===== src/rtl/mac_pkg.sv =====
// Shared types and helpers for the multiply-accumulate datapath.
package mac_pkg;

  typedef enum logic [1:0] {
    IDLE  = 2'd0,
    ACCUM = 2'd1,
    DONE  = 2'd2
  } mac_state_t;

  // Largest positive two's-complement value representable in w bits.
  function automatic logic signed [63:0] signed_max(input int w);
    return (64'sd1 <<< (w - 1)) - 64'sd1;
  endfunction

  // Most negative two's-complement value representable in w bits.
  function automatic logic signed [63:0] signed_min(input int w);
    return -(64'sd1 <<< (w - 1));
  endfunction

endpackage


===== src/rtl/rise_detect.sv =====
// One-flop rising-edge detector; a level held high reports a single event.
module rise_detect (
  input  logic clk,
  input  logic rst_n,
  input  logic sig,
  output logic rise
);

  logic sig_q_reg;

  always_ff @(posedge clk or negedge rst_n) begin
    if (!rst_n) begin
      sig_q_reg <= 1'b0;
    end else begin
      sig_q_reg <= sig;
    end
  end

  assign rise = sig & ~sig_q_reg;

endmodule


===== src/rtl/mac_accumulator.sv =====
// Sums a programmed number of signed multiplier products into a wide accumulator.
// Define MAC_ACC_SATURATE_EN to clamp on overflow instead of wrapping.
module mac_accumulator
  import mac_pkg::*;
#(
  parameter int WIDTH       = 8,
  parameter int ACC_WIDTH   = 24,
  parameter int COUNT_WIDTH = 4
) (
  input  logic                   clk,
  input  logic                   rst_n,
  input  logic [2*WIDTH-1:0]     prod,
  input  logic                   prod_ready,
  input  logic                   blk_start,
  input  logic [COUNT_WIDTH-1:0] blk_len,
  input  logic                   clear,
  output logic [ACC_WIDTH-1:0]   acc_out,
  output logic                   acc_valid,
  output logic                   busy,
  output logic                   overflow
);

  localparam int PW = 2 * WIDTH;
  localparam int RW = COUNT_WIDTH + 1;

`ifdef MAC_ACC_SATURATE_EN
  localparam logic [ACC_WIDTH-1:0] ACC_MAX = ACC_WIDTH'(signed_max(ACC_WIDTH));
  localparam logic [ACC_WIDTH-1:0] ACC_MIN = ACC_WIDTH'(signed_min(ACC_WIDTH));
`endif

  mac_state_t           state_reg, state_next;
  logic [ACC_WIDTH-1:0] acc_reg, acc_next;
  logic [RW-1:0]        remaining_reg;
  logic [RW-1:0]        len_load;
  logic                 overflow_reg;
  logic                 prod_event;
  logic                 take;
  logic [ACC_WIDTH:0]   sum_ext;
  logic                 sum_ovf;

  rise_detect u_rise (
    .clk  (clk),
    .rst_n(rst_n),
    .sig  (prod_ready),
    .rise (prod_event)
  );

  // A restart or abort in the same cycle swallows the product.
  assign take = (state_reg == ACCUM) && prod_event && !blk_start && !clear;

  assign len_load = (blk_len == '0) ? {1'b1, {COUNT_WIDTH{1'b0}}} : {1'b0, blk_len};

  assign sum_ext = {acc_reg[ACC_WIDTH-1], acc_reg}
                 + {{(ACC_WIDTH + 1 - PW){prod[PW-1]}}, prod};
  assign sum_ovf = sum_ext[ACC_WIDTH] ^ sum_ext[ACC_WIDTH-1];

  always_comb begin
`ifdef MAC_ACC_SATURATE_EN
    // The extra top bit carries the sign of the true sum.
    if (sum_ovf) begin
      acc_next = sum_ext[ACC_WIDTH] ? ACC_MIN : ACC_MAX;
    end else begin
      acc_next = sum_ext[ACC_WIDTH-1:0];
    end
`else
    acc_next = sum_ext[ACC_WIDTH-1:0];
`endif
  end

  always_ff @(posedge clk or negedge rst_n) begin
    if (!rst_n) begin
      state_reg <= IDLE;
    end else begin
      state_reg <= state_next;
    end
  end

  always_comb begin
    state_next = state_reg;
    if (clear) begin
      state_next = IDLE;
    end else if (blk_start) begin
      state_next = ACCUM;
    end else begin
      case (state_reg)
        IDLE:    state_next = IDLE;
        ACCUM:   if (take && remaining_reg == RW'(1)) state_next = DONE;
        DONE:    state_next = IDLE;
        default: state_next = IDLE;
      endcase
    end
  end

  always_comb begin
    busy      = 1'b0;
    acc_valid = 1'b0;
    case (state_reg)
      ACCUM:   busy = 1'b1;
      DONE:    acc_valid = 1'b1;
      default: ;
    endcase
  end

  always_ff @(posedge clk or negedge rst_n) begin
    if (!rst_n) begin
      acc_reg       <= '0;
      remaining_reg <= '0;
      overflow_reg  <= 1'b0;
    end else if (clear) begin
      acc_reg       <= '0;
      remaining_reg <= '0;
      overflow_reg  <= 1'b0;
    end else if (blk_start) begin
      acc_reg       <= '0;
      remaining_reg <= len_load;
      overflow_reg  <= 1'b0;
    end else if (take) begin
      acc_reg       <= acc_next;
      remaining_reg <= remaining_reg - RW'(1);
      overflow_reg  <= overflow_reg | sum_ovf;
    end
  end

  assign acc_out  = acc_reg;
  assign overflow = overflow_reg;

endmodule


===== config.mk =====
export PLATFORM = ihp-sg13g2
export DESIGN_NAME = mac_accumulator
export DESIGN_NICKNAME = d
export VERILOG_FILES = /design/src/rtl/mac_pkg.sv /design/src/rtl/rise_detect.sv /design/src/rtl/mac_accumulator.sv
export SDC_FILE = /design/constraint.sdc
export NUM_CORES = 1
export LEC_CHECK = 0
export BUFFER_PORTS_ARGS = -buffer_cell sg13g2_buf_2
export CAP_MARGIN = 5
export CORE_MARGIN = 20
export CORE_UTILIZATION = 55
export CTS_CLUSTER_DIAMETER = 150
export DETAILED_ROUTE_END_ITERATION = 7
export GPL_ROUTABILITY_DRIVEN = 0
export PLACE_DENSITY = 0.79
export REMOVE_ABC_BUFFERS = 1
export SLEW_MARGIN = 30
export SYNTH_ARGS = -nofsm -noshare
export SYNTH_HDL_FRONTEND = slang
export SYNTH_SLANG_ARGS = --single-unit

===== constraint.sdc =====
create_clock -name clk -period 2.4 [get_ports clk]
set_clock_uncertainty 0.1 [all_clocks]
set_input_delay 0.12 -clock clk [delete_from_list [all_inputs] [get_ports clk]]
set_output_delay 0.12 -clock clk [all_outputs]
set_load 0.005 [all_outputs]

===== ihp-sg13g2_excerpts/config.mk =====
# Some lines of ihp-sg13g2/config.mk
# The design's config.mk overrides what is set with ?=.
export DONT_USE_CELLS += \
sg13g2_lgcp_1 \
sg13g2_sighold \
sg13g2_slgcp_1 \
sg13g2_dfrbp_2
export MIN_ROUTING_LAYER    ?= Metal2
export MAX_ROUTING_LAYER    ?= Metal5

===== ihp-sg13g2_excerpts/tech.lef =====
# Some lines of ihp-sg13g2/lef/sg13g2_tech.lef
LAYER Metal1
  TYPE ROUTING ;
  DIRECTION HORIZONTAL ;
  PITCH 0.42 ;
  WIDTH 0.16 ;
END Metal1
LAYER Metal2
  TYPE ROUTING ;
  DIRECTION VERTICAL ;
  PITCH 0.48 ;
  WIDTH 0.20 ;
END Metal2
LAYER Metal3
  TYPE ROUTING ;
  DIRECTION HORIZONTAL ;
  PITCH 0.42 ;
  WIDTH 0.20 ;
END Metal3
LAYER Metal4
  TYPE ROUTING ;
  DIRECTION VERTICAL ;
  PITCH 0.48 ;
  WIDTH 0.20 ;
END Metal4
LAYER Metal5
  TYPE ROUTING ;
  DIRECTION HORIZONTAL ;
  PITCH 0.42 ;
  WIDTH 0.20 ;
END Metal5
# Some lines of ihp-sg13g2/lef/sg13g2_stdcell.lef
SITE CoreSite
  CLASS CORE ;
  SIZE 0.48 BY 3.78 ;
END CoreSite

===== ihp-sg13g2_excerpts/setRC.tcl =====
# Some lines of ihp-sg13g2/setRC.tcl
# kohm/um and pF/um, for estimates until the routed wires are extracted.
set_layer_rc -layer Metal2 -resistance 2.53519E-03 -capacitance 1.69121E-04
set_layer_rc -layer Metal3 -resistance 1.54329E-03 -capacitance 1.82832E-04
set_layer_rc -layer Metal4 -resistance 6.31424E-04 -capacitance 1.66454E-04
set_layer_rc -layer Metal5 -resistance 6.84051E-04 -capacitance 8.57431E-05
set_wire_rc -signal -resistance 2.07259E-03 -capacitance 1.73072E-04
set_wire_rc -clock -resistance 2.48603E-03 -capacitance 1.44812E-04

===== ihp-sg13g2_excerpts/cells.lib =====
/* Parts of the Liberty data used for synthesis and timing (excerpt, values as in the source). It
   holds, for a selection of cell families, the type with the most instances after synthesis of the
   first run. Some cells of the worst setup path after synthesis of the first run are included.
   Delay tables are given for some arcs of that path, cut to the rows and columns near its slews and
   loads. Of an arc's conditions, only those that set its delay on the path are kept. Everything
   else is left out. */
/* ihp-sg13g2/lib/sg13g2_stdcell_typ_1p20V_25C.lib */
library (sg13g2_stdcell_typ_1p20V_25C) {
  delay_model : table_lookup;
  capacitive_load_unit (1,pf);
  leakage_power_unit : "1pW";
  time_unit : "1ns";
  voltage_unit : "1V";
  input_threshold_pct_fall : 50;
  input_threshold_pct_rise : 50;
  nom_temperature : 25;
  nom_voltage : 1.2;
  output_threshold_pct_fall : 50;
  output_threshold_pct_rise : 50;
  slew_lower_threshold_pct_fall : 20;
  slew_lower_threshold_pct_rise : 20;
  slew_upper_threshold_pct_fall : 80;
  slew_upper_threshold_pct_rise : 80;
  operating_conditions (sg13g2_stdcell_typ_1p20V_25C) {
    process : 1;
    temperature : 25;
    voltage : 1.2;
  }
  lu_table_template (TIMING_DELAY_7x7ds1) {
    variable_1 : input_net_transition;
    variable_2 : total_output_net_capacitance;
  }
  cell (sg13g2_a21o_1) {
    area : 12.7008;
    pin (X) {
      direction : "output";
      function : "((A1*A2)+B1)";
      max_capacitance : 0.3;
      timing () {
        related_pin : "A1";
        timing_sense : positive_unate;
        timing_type : combinational;
        when : "!B1";
        cell_rise (TIMING_DELAY_7x7ds1) {
          index_1 ("0.0186, 0.0966, 0.174");
          index_2 ("0.001, 0.0234");
          values ( \
            "0.0807687, 0.15146", \
            "0.116643, 0.187459", \
            "0.142067, 0.214006" \
          );
        }
      }
      timing () {
        related_pin : "A2";
        timing_sense : positive_unate;
        timing_type : combinational;
        when : "!B1";
        cell_rise (TIMING_DELAY_7x7ds1) {
          index_1 ("0.0186, 0.0966");
          index_2 ("0.001, 0.0234");
          values ( \
            "0.0846909, 0.155278", \
            "0.117911, 0.188922" \
          );
        }
      }
    }
    pin (A1) {
      direction : "input";
      capacitance : 0.00271758;
    }
    pin (A2) {
      direction : "input";
      capacitance : 0.00280734;
    }
    pin (B1) {
      direction : "input";
      capacitance : 0.00263163;
    }
  }
  cell (sg13g2_a21oi_1) {
    area : 9.072;
    cell_leakage_power : 114.477;
    pin (Y) {
      direction : "output";
      function : "!((A1*A2)+B1)";
      max_capacitance : 0.3;
    }
    pin (A1) {
      direction : "input";
      capacitance : 0.00301392;
    }
    pin (A2) {
      direction : "input";
      capacitance : 0.00304949;
    }
    pin (B1) {
      direction : "input";
      capacitance : 0.00287829;
    }
  }
  cell (sg13g2_buf_4) {
    area : 14.5152;
    pin (X) {
      direction : "output";
      function : "A";
      max_capacitance : 1.2;
      timing () {
        related_pin : "A";
        timing_sense : positive_unate;
        timing_type : combinational;
        cell_rise (TIMING_DELAY_7x7ds1) {
          index_1 ("0.0186, 0.0966, 0.174, 0.3294");
          index_2 ("0.001, 0.0936");
          values ( \
            "0.0708627, 0.146472", \
            "0.112562, 0.189354", \
            "0.142069, 0.221334", \
            "0.186016, 0.270647" \
          );
        }
      }
    }
    pin (A) {
      direction : "input";
      capacitance : 0.00370215;
    }
  }
  cell (sg13g2_dfrbpq_1) {
    area : 48.9888;
    cell_leakage_power : 510.516;
    pin (Q) {
      direction : "output";
      function : "IQ";
      max_capacitance : 0.3;
      timing () {
        related_pin : "CLK";
        timing_sense : non_unate;
        timing_type : rising_edge;
        cell_rise (TIMING_DELAY_7x7ds1) {
          index_1 ("0.0186, 0.0966");
          index_2 ("0.001, 0.0234");
          values ( \
            "0.156312, 0.221556", \
            "0.193883, 0.259702" \
          );
        }
      }
    }
    pin (CLK) {
      direction : "input";
      capacitance : 0.00276968;
    }
    pin (D) {
      direction : "input";
      capacitance : 0.00141962;
    }
    pin (RESET_B) {
      direction : "input";
      capacitance : 0.00508666;
    }
    ff (IQ,IQN) {
      clear : "RESET_B'";
      clocked_on : "CLK";
      next_state : "D";
    }
  }
  cell (sg13g2_mux2_1) {
    area : 18.144;
    pin (X) {
      direction : "output";
      function : "(!S*A0)+(S*A1)";
      max_capacitance : 0.3;
      timing () {
        related_pin : "S";
        timing_sense : negative_unate;
        timing_type : combinational;
        when : "(A0 * !A1)";
        cell_fall (TIMING_DELAY_7x7ds1) {
          index_1 ("0.0186, 0.0966, 0.174");
          index_2 ("0.001, 0.0234");
          values ( \
            "0.138607, 0.204684", \
            "0.171992, 0.237997", \
            "0.193266, 0.259153" \
          );
        }
      }
    }
    pin (A0) {
      direction : "input";
      capacitance : 0.00278055;
    }
    pin (A1) {
      direction : "input";
      capacitance : 0.00288461;
    }
    pin (S) {
      direction : "input";
      capacitance : 0.00505031;
    }
  }
  cell (sg13g2_nand2_2) {
    area : 10.8864;
    pin (Y) {
      direction : "output";
      function : "!(A*B)";
      max_capacitance : 0.6;
      timing () {
        related_pin : "B";
        timing_sense : negative_unate;
        timing_type : combinational;
        cell_fall (TIMING_DELAY_7x7ds1) {
          index_1 ("0.0186, 0.0966, 0.174");
          index_2 ("0.001, 0.0468, 0.078");
          values ( \
            "0.0335398, 0.133185, 0.199677", \
            "0.0573555, 0.170153, 0.237361", \
            "0.0707263, 0.201703, 0.271956" \
          );
        }
      }
    }
    pin (A) {
      direction : "input";
      capacitance : 0.00559162;
    }
    pin (B) {
      direction : "input";
      capacitance : 0.00571313;
    }
  }
  cell (sg13g2_nor2_1) {
    area : 7.2576;
    cell_leakage_power : 82.9235;
    pin (Y) {
      direction : "output";
      function : "!(A+B)";
      max_capacitance : 0.3;
    }
    pin (A) {
      direction : "input";
      capacitance : 0.00304068;
    }
    pin (B) {
      direction : "input";
      capacitance : 0.00291906;
    }
  }
  cell (sg13g2_o21ai_1) {
    area : 9.072;
    cell_leakage_power : 126.64;
    pin (Y) {
      direction : "output";
      function : "!((A1+A2)*B1)";
      max_capacitance : 0.3;
      timing () {
        related_pin : "A1";
        timing_sense : negative_unate;
        timing_type : combinational;
        cell_rise (TIMING_DELAY_7x7ds1) {
          index_1 ("0.0966, 0.174");
          index_2 ("0.001, 0.0234");
          values ( \
            "0.0953483, 0.256032", \
            "0.113884, 0.283765" \
          );
        }
      }
    }
    pin (A1) {
      direction : "input";
      capacitance : 0.00337155;
    }
    pin (A2) {
      direction : "input";
      capacitance : 0.0033406;
    }
    pin (B1) {
      direction : "input";
      capacitance : 0.00320963;
    }
  }
}

Word-level counts from Yosys, hierarchy flattened

Cells that the tools add are included.

Flip-flop bits (word level): 33
Latch bits: 0
RAM bits: 0
Bits in read-only memories: 0
Output and inout port bits: 27
Word-level logic and storage cells: 39
Memories kept: 0

Add/sub/neg operators: 2
Multipliers: 0
Div/mod/pow operators: 0
Magnitude comparators: 0
Equal/unequal tests: 4
Shift operators: 0
Mux-type cells: 16
Bitwise gates (word level): 4
Reduce and logical (&&, ||, !) cells: 8

Operators by type and width:

| operator                                          | number |
|---|---|
| two-way mux 24 bit                                | 3 |
| adder 24 x 16 -> 25 bit                           | 1 |
| two-way mux 5 bit                                 | 4 |
| two-way mux 2 bit                                 | 4 |
| == test 5 x 1 -> 1 bit (second input constant)    | 1 |
| two-way mux 1 bit                                 | 5 |
| subtractor 5 x 1 -> 5 bit (second input constant) | 1 |
| logical AND 1 bit                                 | 4 |
| logical NOT 4 bit                                 | 1 |
| != test 4 x 3 -> 1 bit (second input constant)    | 1 |
| nonzero test 3 bit                                | 1 |
| == test 2 x 1 -> 1 bit (second input constant)    | 1 |
| == test 2 bit (second input constant)             | 1 |
| logical NOT 1 bit                                 | 2 |
| bitwise AND 1 bit                                 | 1 |
| inverter 1 bit                                    | 1 |
| bitwise OR 1 bit                                  | 1 |
| bitwise XOR 1 bit                                 | 1 |

Longest topological paths before layout

Gate-level depths: netlist of the first run.

Word-level depth: 10
Gate-level depth with buffers: 11
Gate-level depth less buffers: 9

Cells and area by module

A second synthesis of the first run with hierarchy kept.

Cell total of the unflattened synthesis: 323
Area, all modules: 4446.8 um^2

Modules (own cells, without submodules):

| module          | times used | cells each | area each (um^2) | seq. area each (um^2) |
|---|---|---|---|---|
| mac_accumulator | 1          | 321        | 4385.1           | 1567.6 |
| rise_detect     | 1          | 2          | 61.7             | 49.0 |

Worst setup path before layout of the first run

OpenSTA, ideal clock, no wires.

Kind: flip-flop to flip-flop
From: register acc_reg[0] (netlist: acc_out[0])
To: register acc_reg[17] (netlist: acc_out[17])
Arrival time: 1.631 ns
Slack: 0.547 ns
Stages on the path, launching flop included: 12
Path buffers: 2
Cells stage by stage: dfrbpq_1 > a21o_1 > a221oi_1 > o21ai_1 > nand3_1 > a221oi_1 > buf_4 > a21o_1 > buf_8 > nand2_2 > mux2_1 > mux2_1

Word-level cells in the longest chain between the ends: 4

Ends and longest elaborated chain:

| element                 | line                   | text |
|---|---|---|
| from (decl)             | mac_accumulator.sv:32  | `logic [ACC_WIDTH-1:0] acc_reg, acc_next;` |
| from (signal assigned)  | mac_accumulator.sv:118 | `acc_reg <= acc_next;` |
| adder 24 x 16 -> 25 bit | mac_accumulator.sv:54  | `+ {{(ACC_WIDTH + 1 - PW){prod[PW-1]}}, prod};` |
| two-way mux 24 bit      | mac_accumulator.sv:117 | `end else if (take) begin` |
| two-way mux 24 bit      | mac_accumulator.sv:113 | `end else if (blk_start) begin` |
| two-way mux 24 bit      | mac_accumulator.sv:109 | `end else if (clear) begin` |

No other way between the ends. The select of a mux whose other input is x is not followed.
A chain may end at the register's enable or synchronous reset.

Worst setup path after layout of the first run

From: register acc_reg[0] (netlist: acc_out[0])
To: register acc_reg[15] (netlist: acc_out[15])

Same word-level chain as after synthesis.

Use of the excerpt's cells after synthesis of the first run

Instances and area:

| library cell                  | number | area (um^2) |
|---|---|---|
| nor2_1                        | 59     | 428.2 |
| dfrbpq_1                      | 33     | 1616.6 |
| a21oi_1                       | 26     | 235.9 |
| o21ai_1                       | 25     | 226.8 |
| mux2_1                        | 12     | 217.7 |
| a21o_1                        | 6      | 76.2 |
| buf_4                         | 1      | 14.5 |
| nand2_2                       | 1      | 10.9 |
| types not in the excerpt (22) | 181    | 1857.8 |
| all cells                     | 344    | 4684.7 |

Slew, load and delay along the worst setup path after synthesis of the first run

OpenSTA, ideal clock, no wires.

Kind: flip-flop to flip-flop
Clock arrival at the launching flip-flop: 0.0000 ns

Arc by arc:

| library cell | timing arc | edge in and out | input transition (ns) | output load (pF) | arc delay (ns) | output arrival (ns) |
|---|---|---|---|---|---|---|
| dfrbpq_1     | CLK to Q   | rise to rise    | 0.0000                | 0.0193           | 0.2006         | 0.2006 |
| a21o_1       | A2 to X    | rise to rise    | 0.0875                | 0.0062           | 0.1305         | 0.3311 |
| a221oi_1     | B2 to Y    | rise to fall    | 0.0413                | 0.0093           | 0.0944         | 0.4256 |
| o21ai_1      | A1 to Y    | fall to rise    | 0.1045                | 0.0124           | 0.1794         | 0.6050 |
| nand3_1      | C to Y     | rise to fall    | 0.1605                | 0.0088           | 0.1486         | 0.7536 |
| a221oi_1     | B2 to Y    | fall to rise    | 0.1135                | 0.0039           | 0.1668         | 0.9204 |
| buf_4        | A to X     | rise to rise    | 0.1226                | 0.0230           | 0.1409         | 1.0614 |
| a21o_1       | A1 to X    | rise to rise    | 0.0442                | 0.0087           | 0.1169         | 1.1782 |
| buf_8        | A to X     | rise to rise    | 0.0506                | 0.0246           | 0.0807         | 1.2589 |
| nand2_2      | B to Y     | rise to fall    | 0.0272                | 0.0180           | 0.0738         | 1.3327 |
| mux2_1       | S to X     | fall to rise    | 0.0658                | 0.0051           | 0.1484         | 1.4811 |
| mux2_1       | S to X     | rise to fall    | 0.0423                | 0.0014           | 0.1500         | 1.6311 |

Arrival time: 1.6311 ns
Data required time: 2.1782 ns
Slack: 0.5472 ns

==> results of run 1 <==
## repair_timing
| action | CTS | global route |
|---|---|---|
| hold buffers | 7 | 0 |
| hold endpoints to repair | 6 | 0 |
| setup buffers | 0 | 0 |
## stage by stage
| stage | hold slack [ns] | setup WS [ns] | cells | area (sq um) | util [%] |
|---|---|---|---|---|---|
| 6_report | 0.0202 | 0.225 | 427 | 5460 | 68.4 |
| 5_1_grt | 0.00554 | 0.0392 | 427 | 5460 | 68.4 |
| 4_1_cts | 0.0139 | 0.263 | 427 | 5460 | 68.4 |
| 3_5_place_dp | 0.127 | 0.263 | 404 | 5170 | 64.9 |
| 3_3_place_gp | 0.126 | 0.349 | 404 | 5170 | 64.9 |
| 2_1_floorplan | 0.0522 | 0.409 | 332 | 4560 | - |
## how the worst max path moves through the flow
stage | slack (ns) | start | to
2_1_floorplan | 0.41 | acc_out[0] | acc_out[18]
3_3_place_gp | 0.35 | acc_out[0] | acc_out[17]
3_5_place_dp | 0.26 | acc_out[0] | acc_out[15]
4_1_cts | 0.26 | acc_out[0] | acc_out[15]
5_1_grt | 0.04 | acc_out[0] | acc_out[15]
6_report | 0.23 | acc_out[0] | acc_out[15]
## worst reg2reg max path, stage delays in order, from the launching register on
cell and delay, ns:
dfrbpq_1 0.23, a21o_1 0.14, a221oi_1 0.11, o21ai_1 0.20
nand3_1 0.19, a221oi_1 0.34, a21oi_1 0.30, nor4_1 0.26
nor3_1 0.09, nand2b_1 0.09
## layer usage
layer   share of wire (%)  GRT usage, %
Metal2                 55          19.0
Metal3                 43          11.3
Metal4                2.1             0
Metal5                  0             0
## cell type report
type,count,area (sq um)
Multi-Input combinational cell,284,2860
Fill cell,413,2510
Sequential cell,33,1620
Timing Repair Buffer,79,729
Clock buffer,9,131
Inverter,15,81.6
Clock inverter,7,38.1
## where the power goes
part           switching (uW)  total, uW  internal [uW]
registers                7.21        762            755
logic                    68.3        123           54.7
clock network             142        288            146
total                     218       1170            956
## placed cells by master, fill, tap and decap left out, types with 6 or more instances in the layout
cell,instances
nor2_1,59
buf_2,51
dfrbpq_1,33
a21oi_1,26
o21ai_1,25
inv_1,22
buf_1,21
xnor2_1,20
and2_1,18
nand2_1,16
nand3_1,15
nor3_1,13
mux2_1,12
nor2b_1,9
nand4_1,9
buf_4,9
a221oi_1,8
nand2b_1,8
or3_1,7
nor4_1,7
dlygate4sd3_1,7
a21o_1,6
xor2_1,6
## cell families (layout without fill, tap and decap cells)
family	count (synthesis)	count (layout)	share of synthesized area, %
and+or+nand+nor	178	178	33.7
AOI/OAI and AO/OA	68	68	14.7
xor gates and xnor gates	26	26	8.06
DFF	33	33	34.5
buffers and inverters	27	110	4.45
muxes	12	12	4.65
==> impl_metrics.env, run 1 <==
export IMPL_num_nets_final=447
export IMPL_yosysTopAreaCellShare_pct=34.5
export IMPL_overflow=0
export IMPL_required_ns=2.41
export IMPL_dr_pass1_iters=4
export IMPL_cpPeakStageDelay_ns=0.34
export IMPL_cellLeakagePower_uw=0.181
export IMPL_worstPathArrival_ns=2.18
export IMPL_max_slew_margin_pct=82.0
export IMPL_synthTopCellsByArea="dfrbpq_1 35%, nor2_1 9.1%, xnor2_1 6.2%"
export IMPL_antenna_found_initial=0
export IMPL_numCtsBuffers=9
export IMPL_hold_viol=0
export IMPL_rrSetupSlack_ns=0.23
export IMPL_path_buf_inv=0
export IMPL_reg2reg_to="acc_out[15]"
export IMPL_port_buffers=51
export IMPL_num_antenna_cells=0
export IMPL_drv_cap=0
export IMPL_htreeDepth=3
export IMPL_syn_to_final_growth_pct=16.5
export IMPL_crit_top_cell="a221oi_1"
export IMPL_numClockSinks=33
export IMPL_netlist_top_cells_count="59 x nor2_1, 33 x dfrbpq_1, 26 x a21oi_1, 25 x o21ai_1, 20 x xnor2_1"
export IMPL_fin_setup_tns_ns=0
export IMPL_syn_area_per_cell_sq_um=13.6
export IMPL_critPathLaunchType="flop"
export IMPL_yosysTopAreaCell="dfrbpq_1"
export IMPL_hpwl_mm=7.29
export IMPL_worst_path_max_fanout=6
export IMPL_p_per_area_nw_per_um2=215
export IMPL_rsz0062_at_grt="false"
export IMPL_clock_latency_ns=0.23
export IMPL_cts_tree="done"
export IMPL_r2r_start="acc_out[0]"
export IMPL_vdd_drop_max_uv=3960
export IMPL_wl_metal4_um=191
export IMPL_synth_area_sq_um=4680
export IMPL_clkTransAtPathRegs_ns=0.04
export IMPL_dieArea_sq_um=17500
export IMPL_wl_metal2_mm=5.09
export IMPL_cp_num_cells=9
export IMPL_crit_type="reg -> reg"
export IMPL_synth_warnings=1
export IMPL_wl_per_cell_um=21.8
export IMPL_track_usage_pct=7.34
export IMPL_routed_via_count=2570
export IMPL_clock_path_buffers=2
export IMPL_boundaryPins=52
export IMPL_synth_ff_type="dfrbpq_1"
export IMPL_root_buffer="buf_4"
export IMPL_crit_slowest_cell="a221oi_1"
export IMPL_drive_above_1_share_pct=14.8
export IMPL_synth_seq_area_share_pct=34.5
export IMPL_grt_pass1_vias=2454
export IMPL_cts_repair_resized=0
export IMPL_synth_distinct_cells=30
export IMPL_grt_pass1_wl_mm=14.7
export IMPL_reg2reg_depth=9
export IMPL_crit_path_cell_trace="a21o_1 -> a221oi_1 -> o21ai_1 -> nand3_1 -> a221oi_1 -> a21oi_1 -> nor4_1 -> nor3_1 -> nand2b_1"
export IMPL_p_total_uw=1170
export IMPL_ant_nets=0
export IMPL_endpoint_kind="flop"
export IMPL_finalMaxSlewViolations=0
export IMPL_die_x_um=132
export IMPL_row_count=23
export IMPL_grt_start_max_net_pins=9
export IMPL_worst_pin_slew_ns=0.452
export IMPL_core_sq_um=7970
export IMPL_initial_core_util_pct=58.8
export IMPL_drc_errors=0
export IMPL_die_h_um=132
export IMPL_routed_wl_mm=9.30
export IMPL_syn_inst=344
export IMPL_drv_fanout=0
export IMPL_viasPerCell=6.02
export IMPL_largest_reg_flops=24
export IMPL_hold_path_class="in -> async"
export IMPL_fmax_mhz=460
export IMPL_fin_crit_sh_pct=90.6
export IMPL_cp_top_family="compound AO/OA/AOI/OAI gates"
export IMPL_wl_metal3_mm=4.02
export IMPL_min_period_ns=2.17
export IMPL_setup_viol=0
export IMPL_synth_seq_cells=33
export IMPL_n_tap_cell=0
export IMPL_synth_most_common_cell="nor2_1"
export IMPL_status="finished, final reports clean"
export IMPL_initialDrtViolationCount=173
Power figures use the tool's default switching activity.
==> run 2, diff against run 1 <==
Clock period 2.4 ns to 2.3 ns, I/O delays scaled along.
==> impl_metrics.env, run 2 (same netlist as run 1, synthesis figures left out) <==
export IMPL_status="finished, final reports clean"
export IMPL_hold_viol=0
export IMPL_worst_pin_slew_ns=0.384
export IMPL_wl_metal4_um=417
export IMPL_root_buffer="buf_4"
export IMPL_worst_path_max_fanout=7
export IMPL_whs_path_depth=4
export IMPL_setup_viol=0
export IMPL_r2r_start="acc_out[0]"
export IMPL_grt_start_max_net_pins=9
export IMPL_min_period_ns=2.05
export IMPL_clock_path_buffers=2
export IMPL_ant_nets=0
export IMPL_n_tap_cell=0
export IMPL_final_common_cell="nor2_1"
export IMPL_die_x_um=132
export IMPL_vdd_drop_max_uv=2880
export IMPL_overflow=0
export IMPL_wl_metal2_mm=5.16
export IMPL_die_h_um=132
export IMPL_rsz0062_at_grt="false"
export IMPL_drive_above_1_share_pct=15.5
export IMPL_endpoint_kind="flop"
export IMPL_min_to="remaining_reg[4]"
export IMPL_dr_pass1_iters=4
export IMPL_largest_reg_flops=24
export IMPL_cellLeakagePower_uw=0.184
export IMPL_required_ns=2.31
export IMPL_crit_type="reg -> reg"
export IMPL_layout_common_cells="59 x nor2_1, 53 x buf_2, 33 x dfrbpq_1"
export IMPL_rrSetupSlack_ns=0.25
export IMPL_max_slew_margin_pct=84.7
export IMPL_dieArea_sq_um=17500
export IMPL_initialDrtViolationCount=219
export IMPL_num_antenna_cells=0
export IMPL_initial_core_util_pct=58.8
export IMPL_row_count=23
export IMPL_hp_start="blk_len[0]"
export IMPL_htreeDepth=3
export IMPL_hold_path_class="in -> reg"
export IMPL_grt_pass1_wl_mm=15.6
export IMPL_clock_latency_ns=0.22
export IMPL_hpwl_mm=7.50
export IMPL_worstPathArrival_ns=2.06
export IMPL_boundaryPins=52
export IMPL_fin_setup_tns_ns=0
export IMPL_track_usage_pct=7.75
export IMPL_numCtsBuffers=9
export IMPL_grt_pass1_vias=2572
export IMPL_core_sq_um=7970
export IMPL_syn_to_final_growth_pct=16.7
export IMPL_fin_crit_sh_pct=89.1
export IMPL_fmax_mhz=488
export IMPL_routed_top_layer="Metal4"
export IMPL_port_buffers=51
export IMPL_num_nets_final=447
export IMPL_p_total_uw=1230
export IMPL_wl_per_cell_um=22.8
export IMPL_numClockSinks=33
export IMPL_cts_tree="done"
export IMPL_routed_via_count=2665
export IMPL_drv_cap=0
export IMPL_clkTransAtPathRegs_ns=0.04
export IMPL_finalMaxSlewViolations=0
export IMPL_wl_metal3_mm=4.15
export IMPL_antenna_found_initial=0
export IMPL_reg2reg_to="acc_out[17]"
export IMPL_reg2reg_depth=10
export IMPL_critPathLaunchType="flop"
export IMPL_viasPerCell=6.24
export IMPL_drc_errors=0
export IMPL_routed_wl_mm=9.73
export IMPL_drv_fanout=0
export IMPL_p_per_area_nw_per_um2=225
## run 2: cell type report
| cell class | instances | area (sq um) |
|---|---|---|
| fillers | 403 | 2510 |
| flip-flops and latches | 33 | 1620 |
| multi-input cells | 284 | 2860 |
| clock buffers | 9 | 131 |
| repair buffers | 79 | 733 |
| clock inverters | 7 | 38.1 |
| inverters | 15 | 81.6 |
## run 2: through the flow
stage | hold WS, ns | setup WS, ns | std cells | area [sq um] | utilization, %
3_5_place_dp | 0.123 | 0.164 | 402 | 5160 | 64.7
2_1_floorplan | 0.0472 | 0.309 | 332 | 4560 | -
6_report | 0.0538 | 0.252 | 427 | 5460 | 68.6
4_1_cts | 0.0309 | 0.144 | 425 | 5440 | 68.3
3_3_place_gp | 0.122 | 0.274 | 402 | 5160 | 64.7
5_1_grt | 0.0642 | 0.0978 | 427 | 5460 | 68.6
## run 2: timing repair
action	4_1_cts	5_1_grt
resized for setup	0	1
endpoints found under the setup margin	0	9
endpoints found under the hold margin	6	0
hold buffers	7	0
setup buffers	0	2
## run 2: power by group
group	internal [uW]	switching [uW]
clock network	152	152
logic	57.0	72.2
registers	788	7.70
## run 2: worst max-delay path by stage
| stage | startpoint | to | slack [ns] | cells after the start |
|---|---|---|---|---|
| CTS | acc_out[0] | acc_out[16] | 0.14 | 9 |
| global placement | acc_out[0] | acc_out[17] | 0.27 | 9 |
| global route | acc_out[0] | acc_out[18] | 0.1 | 10 |
| finish | acc_out[0] | acc_out[17] | 0.25 | 10 |
| detailed placement | acc_out[0] | acc_out[16] | 0.16 | 9 |
| floorplan | acc_out[0] | acc_out[18] | 0.31 | 9 |
## run 2: critical path, cell delays in order, from the launching register on
cell and delay, ns:
dfrbpq_1 0.23, a21o_1 0.14, a221oi_1 0.11, o21ai_1 0.22, nand3_1 0.20, a221oi_1 0.16, buf_2 0.14, a21o_1 0.20
nand2_2 0.13, mux2_1 0.16, mux2_1 0.15
## run 2: routing by layer
| layer | GRT usage, % | vias to the layer above |
|---|---|---|
| Metal5 | 0 | - |
| Metal1 | - | 1383 |
| Metal4 | 0 | 0 |
| Metal2 | 20.9 | 1201 |
| Metal3 | 11.3 | 81 |
==> run 3, diff against run 2 <==
Clock period 2.3 ns to 2.7 ns, I/O delays scaled along.
==> impl_metrics.env, run 3 (same netlist as run 1, synthesis figures left out) <==
export IMPL_rsz0062_at_grt="false"
export IMPL_hpwl_mm=7.59
export IMPL_track_usage_pct=7.81
export IMPL_vdd_drop_max_uv=2270
export IMPL_wl_metal2_mm=5.26
export IMPL_crit_type="reg -> reg"
export IMPL_htreeDepth=3
export IMPL_seq_area_sq_um=1620
export IMPL_syn_to_final_growth_pct=16.2
export IMPL_worst_pin_slew_ns=0.490
export IMPL_min_period_ns=2.32
export IMPL_worstPathArrival_ns=2.31
export IMPL_num_nets_final=445
export IMPL_layout_common_cells="59 x nor2_1, 51 x buf_2, 33 x dfrbpq_1"
export IMPL_die_h_um=132
export IMPL_final_area_sq_um=5440
export IMPL_drv_cap=0
export IMPL_dieArea_sq_um=17500
export IMPL_overflow=0
export IMPL_dr_pass1_iters=4
export IMPL_clkTransAtPathRegs_ns=0.04
export IMPL_placed_area_sq_um=5160
export IMPL_port_buffers=51
export IMPL_ant_nets=0
export IMPL_multi_input_area_sq_um=2860
export IMPL_max_slew_margin_pct=80.4
export IMPL_wl_per_cell_um=23.0
export IMPL_wl_metal3_mm=4.04
export IMPL_die_x_um=132
export IMPL_numCtsBuffers=9
export IMPL_nFillCells=429
export IMPL_fin_crit_sh_pct=85.8
export IMPL_row_count=23
export IMPL_boundaryPins=52
export IMPL_drv_fanout=0
export IMPL_drc_errors=0
export IMPL_setup_viol=0
export IMPL_clock_latency_ns=0.22
export IMPL_antenna_found_initial=0
export IMPL_cts_repair_resized=0
export IMPL_fmax_mhz=432
export IMPL_root_buffer="buf_4"
export IMPL_status="finished, final reports clean"
export IMPL_hold_viol=0
export IMPL_setup_ws_ns=0.385
export IMPL_required_ns=2.70
export IMPL_cellLeakagePower_uw=0.182
export IMPL_endpoint_kind="flop"
export IMPL_worst_path_max_fanout=7
export IMPL_num_antenna_cells=0
export IMPL_wl_metal4_um=454
export IMPL_routed_wl_mm=9.76
export IMPL_routed_via_count=2613
export IMPL_final_common_cell="nor2_1"
export IMPL_grt_start_max_net_pins=9
export IMPL_drive_above_1_share_pct=14.8
export IMPL_grt_pass1_vias=2630
export IMPL_initial_core_util_pct=58.8
export IMPL_numClockSinks=33
export IMPL_p_per_area_nw_per_um2=192
export IMPL_finalMaxSlewViolations=0
export IMPL_fin_setup_tns_ns=0
export IMPL_largest_reg_flops=24
export IMPL_viasPerCell=6.15
export IMPL_initialDrtViolationCount=149
export IMPL_hold_path_class="in -> async"
export IMPL_cts_tree="done"
export IMPL_dp_slack_ns=0.422
export IMPL_grt_pass1_wl_mm=15.8
export IMPL_n_tap_cell=0
export IMPL_core_sq_um=7970
export IMPL_critPathLaunchType="flop"
export IMPL_clock_path_buffers=2
run 3: changes by cell type in the layout (fill, tap and decap cells not counted), sizes merged:
cell	before	now
buf	81	79
run 3: final cells by class:
class                           instances  area share [%]
Clock buffer                            9            2.40
Clock inverter                          7           0.700
Inverter                               15            1.50
Multi-Input combinational cell        284            52.6
Sequential cell                        33            29.7
Timing Repair Buffer                   77            13.1
run 3: metal layers:
| layer | up-vias | track usage (%) | share of wire (%) |
|---|---|---|---|
| Metal5 | - | 0 | 0 |
| Metal2 | 1155 | 21.1 | 54 |
| Metal1 | 1380 | - | - |
| Metal3 | 78 | 11.4 | 41 |
| Metal4 | 0 | 0 | 4.7 |
run 3: per-stage QoR:
stage	cells	util [%]	hold slack [ns]	total power [uW]
floorplan	332	-	0.0672	739
global placement	402	64.7	0.141	785
detailed placement	402	64.7	0.140	788
CTS	423	67.9	0.00539	1050
global route	425	68.3	0.0137	1090
finish	425	68.3	0.0366	1050
run 3: critical path: stages (launching register included):
cell and delay, ns:
dfrbpq_1 0.22, a21o_1 0.14, a221oi_1 0.11, o21ai_1 0.22
nand3_1 0.19, a221oi_1 0.43, a221oi_1 0.36, nor2_2 0.15
o21ai_1 0.12, mux2_1 0.16
run 3: final timing paths:
check / from / endpoint / slack [ns] / cells past startpoint
max in group asynchronous: rst_n / acc_out[10] / 1.95 / 3
hold / removal: rst_n / state_reg[1] / 0.04 / 1
min in group clk: blk_start / remaining_reg[4] / 0.06 / 3
hold reg to reg: overflow / overflow / 0.21 / 2
setup / recovery: acc_out[0] / acc_out[20] / 0.38 / 9
setup reg to reg: acc_out[0] / acc_out[20] / 0.38 / 9
run 3: what timing repair did:
action	4_1_cts	5_1_grt
hold buffers	5	2
setup buffers	0	0
setup endpoints to repair	0	0
hold endpoints to repair	6	2
run 3: power by group:
group	switching, uW	internal, uW
combinational	62.5	48.4
sequential	6.45	671
clock	129	130
total	198	849
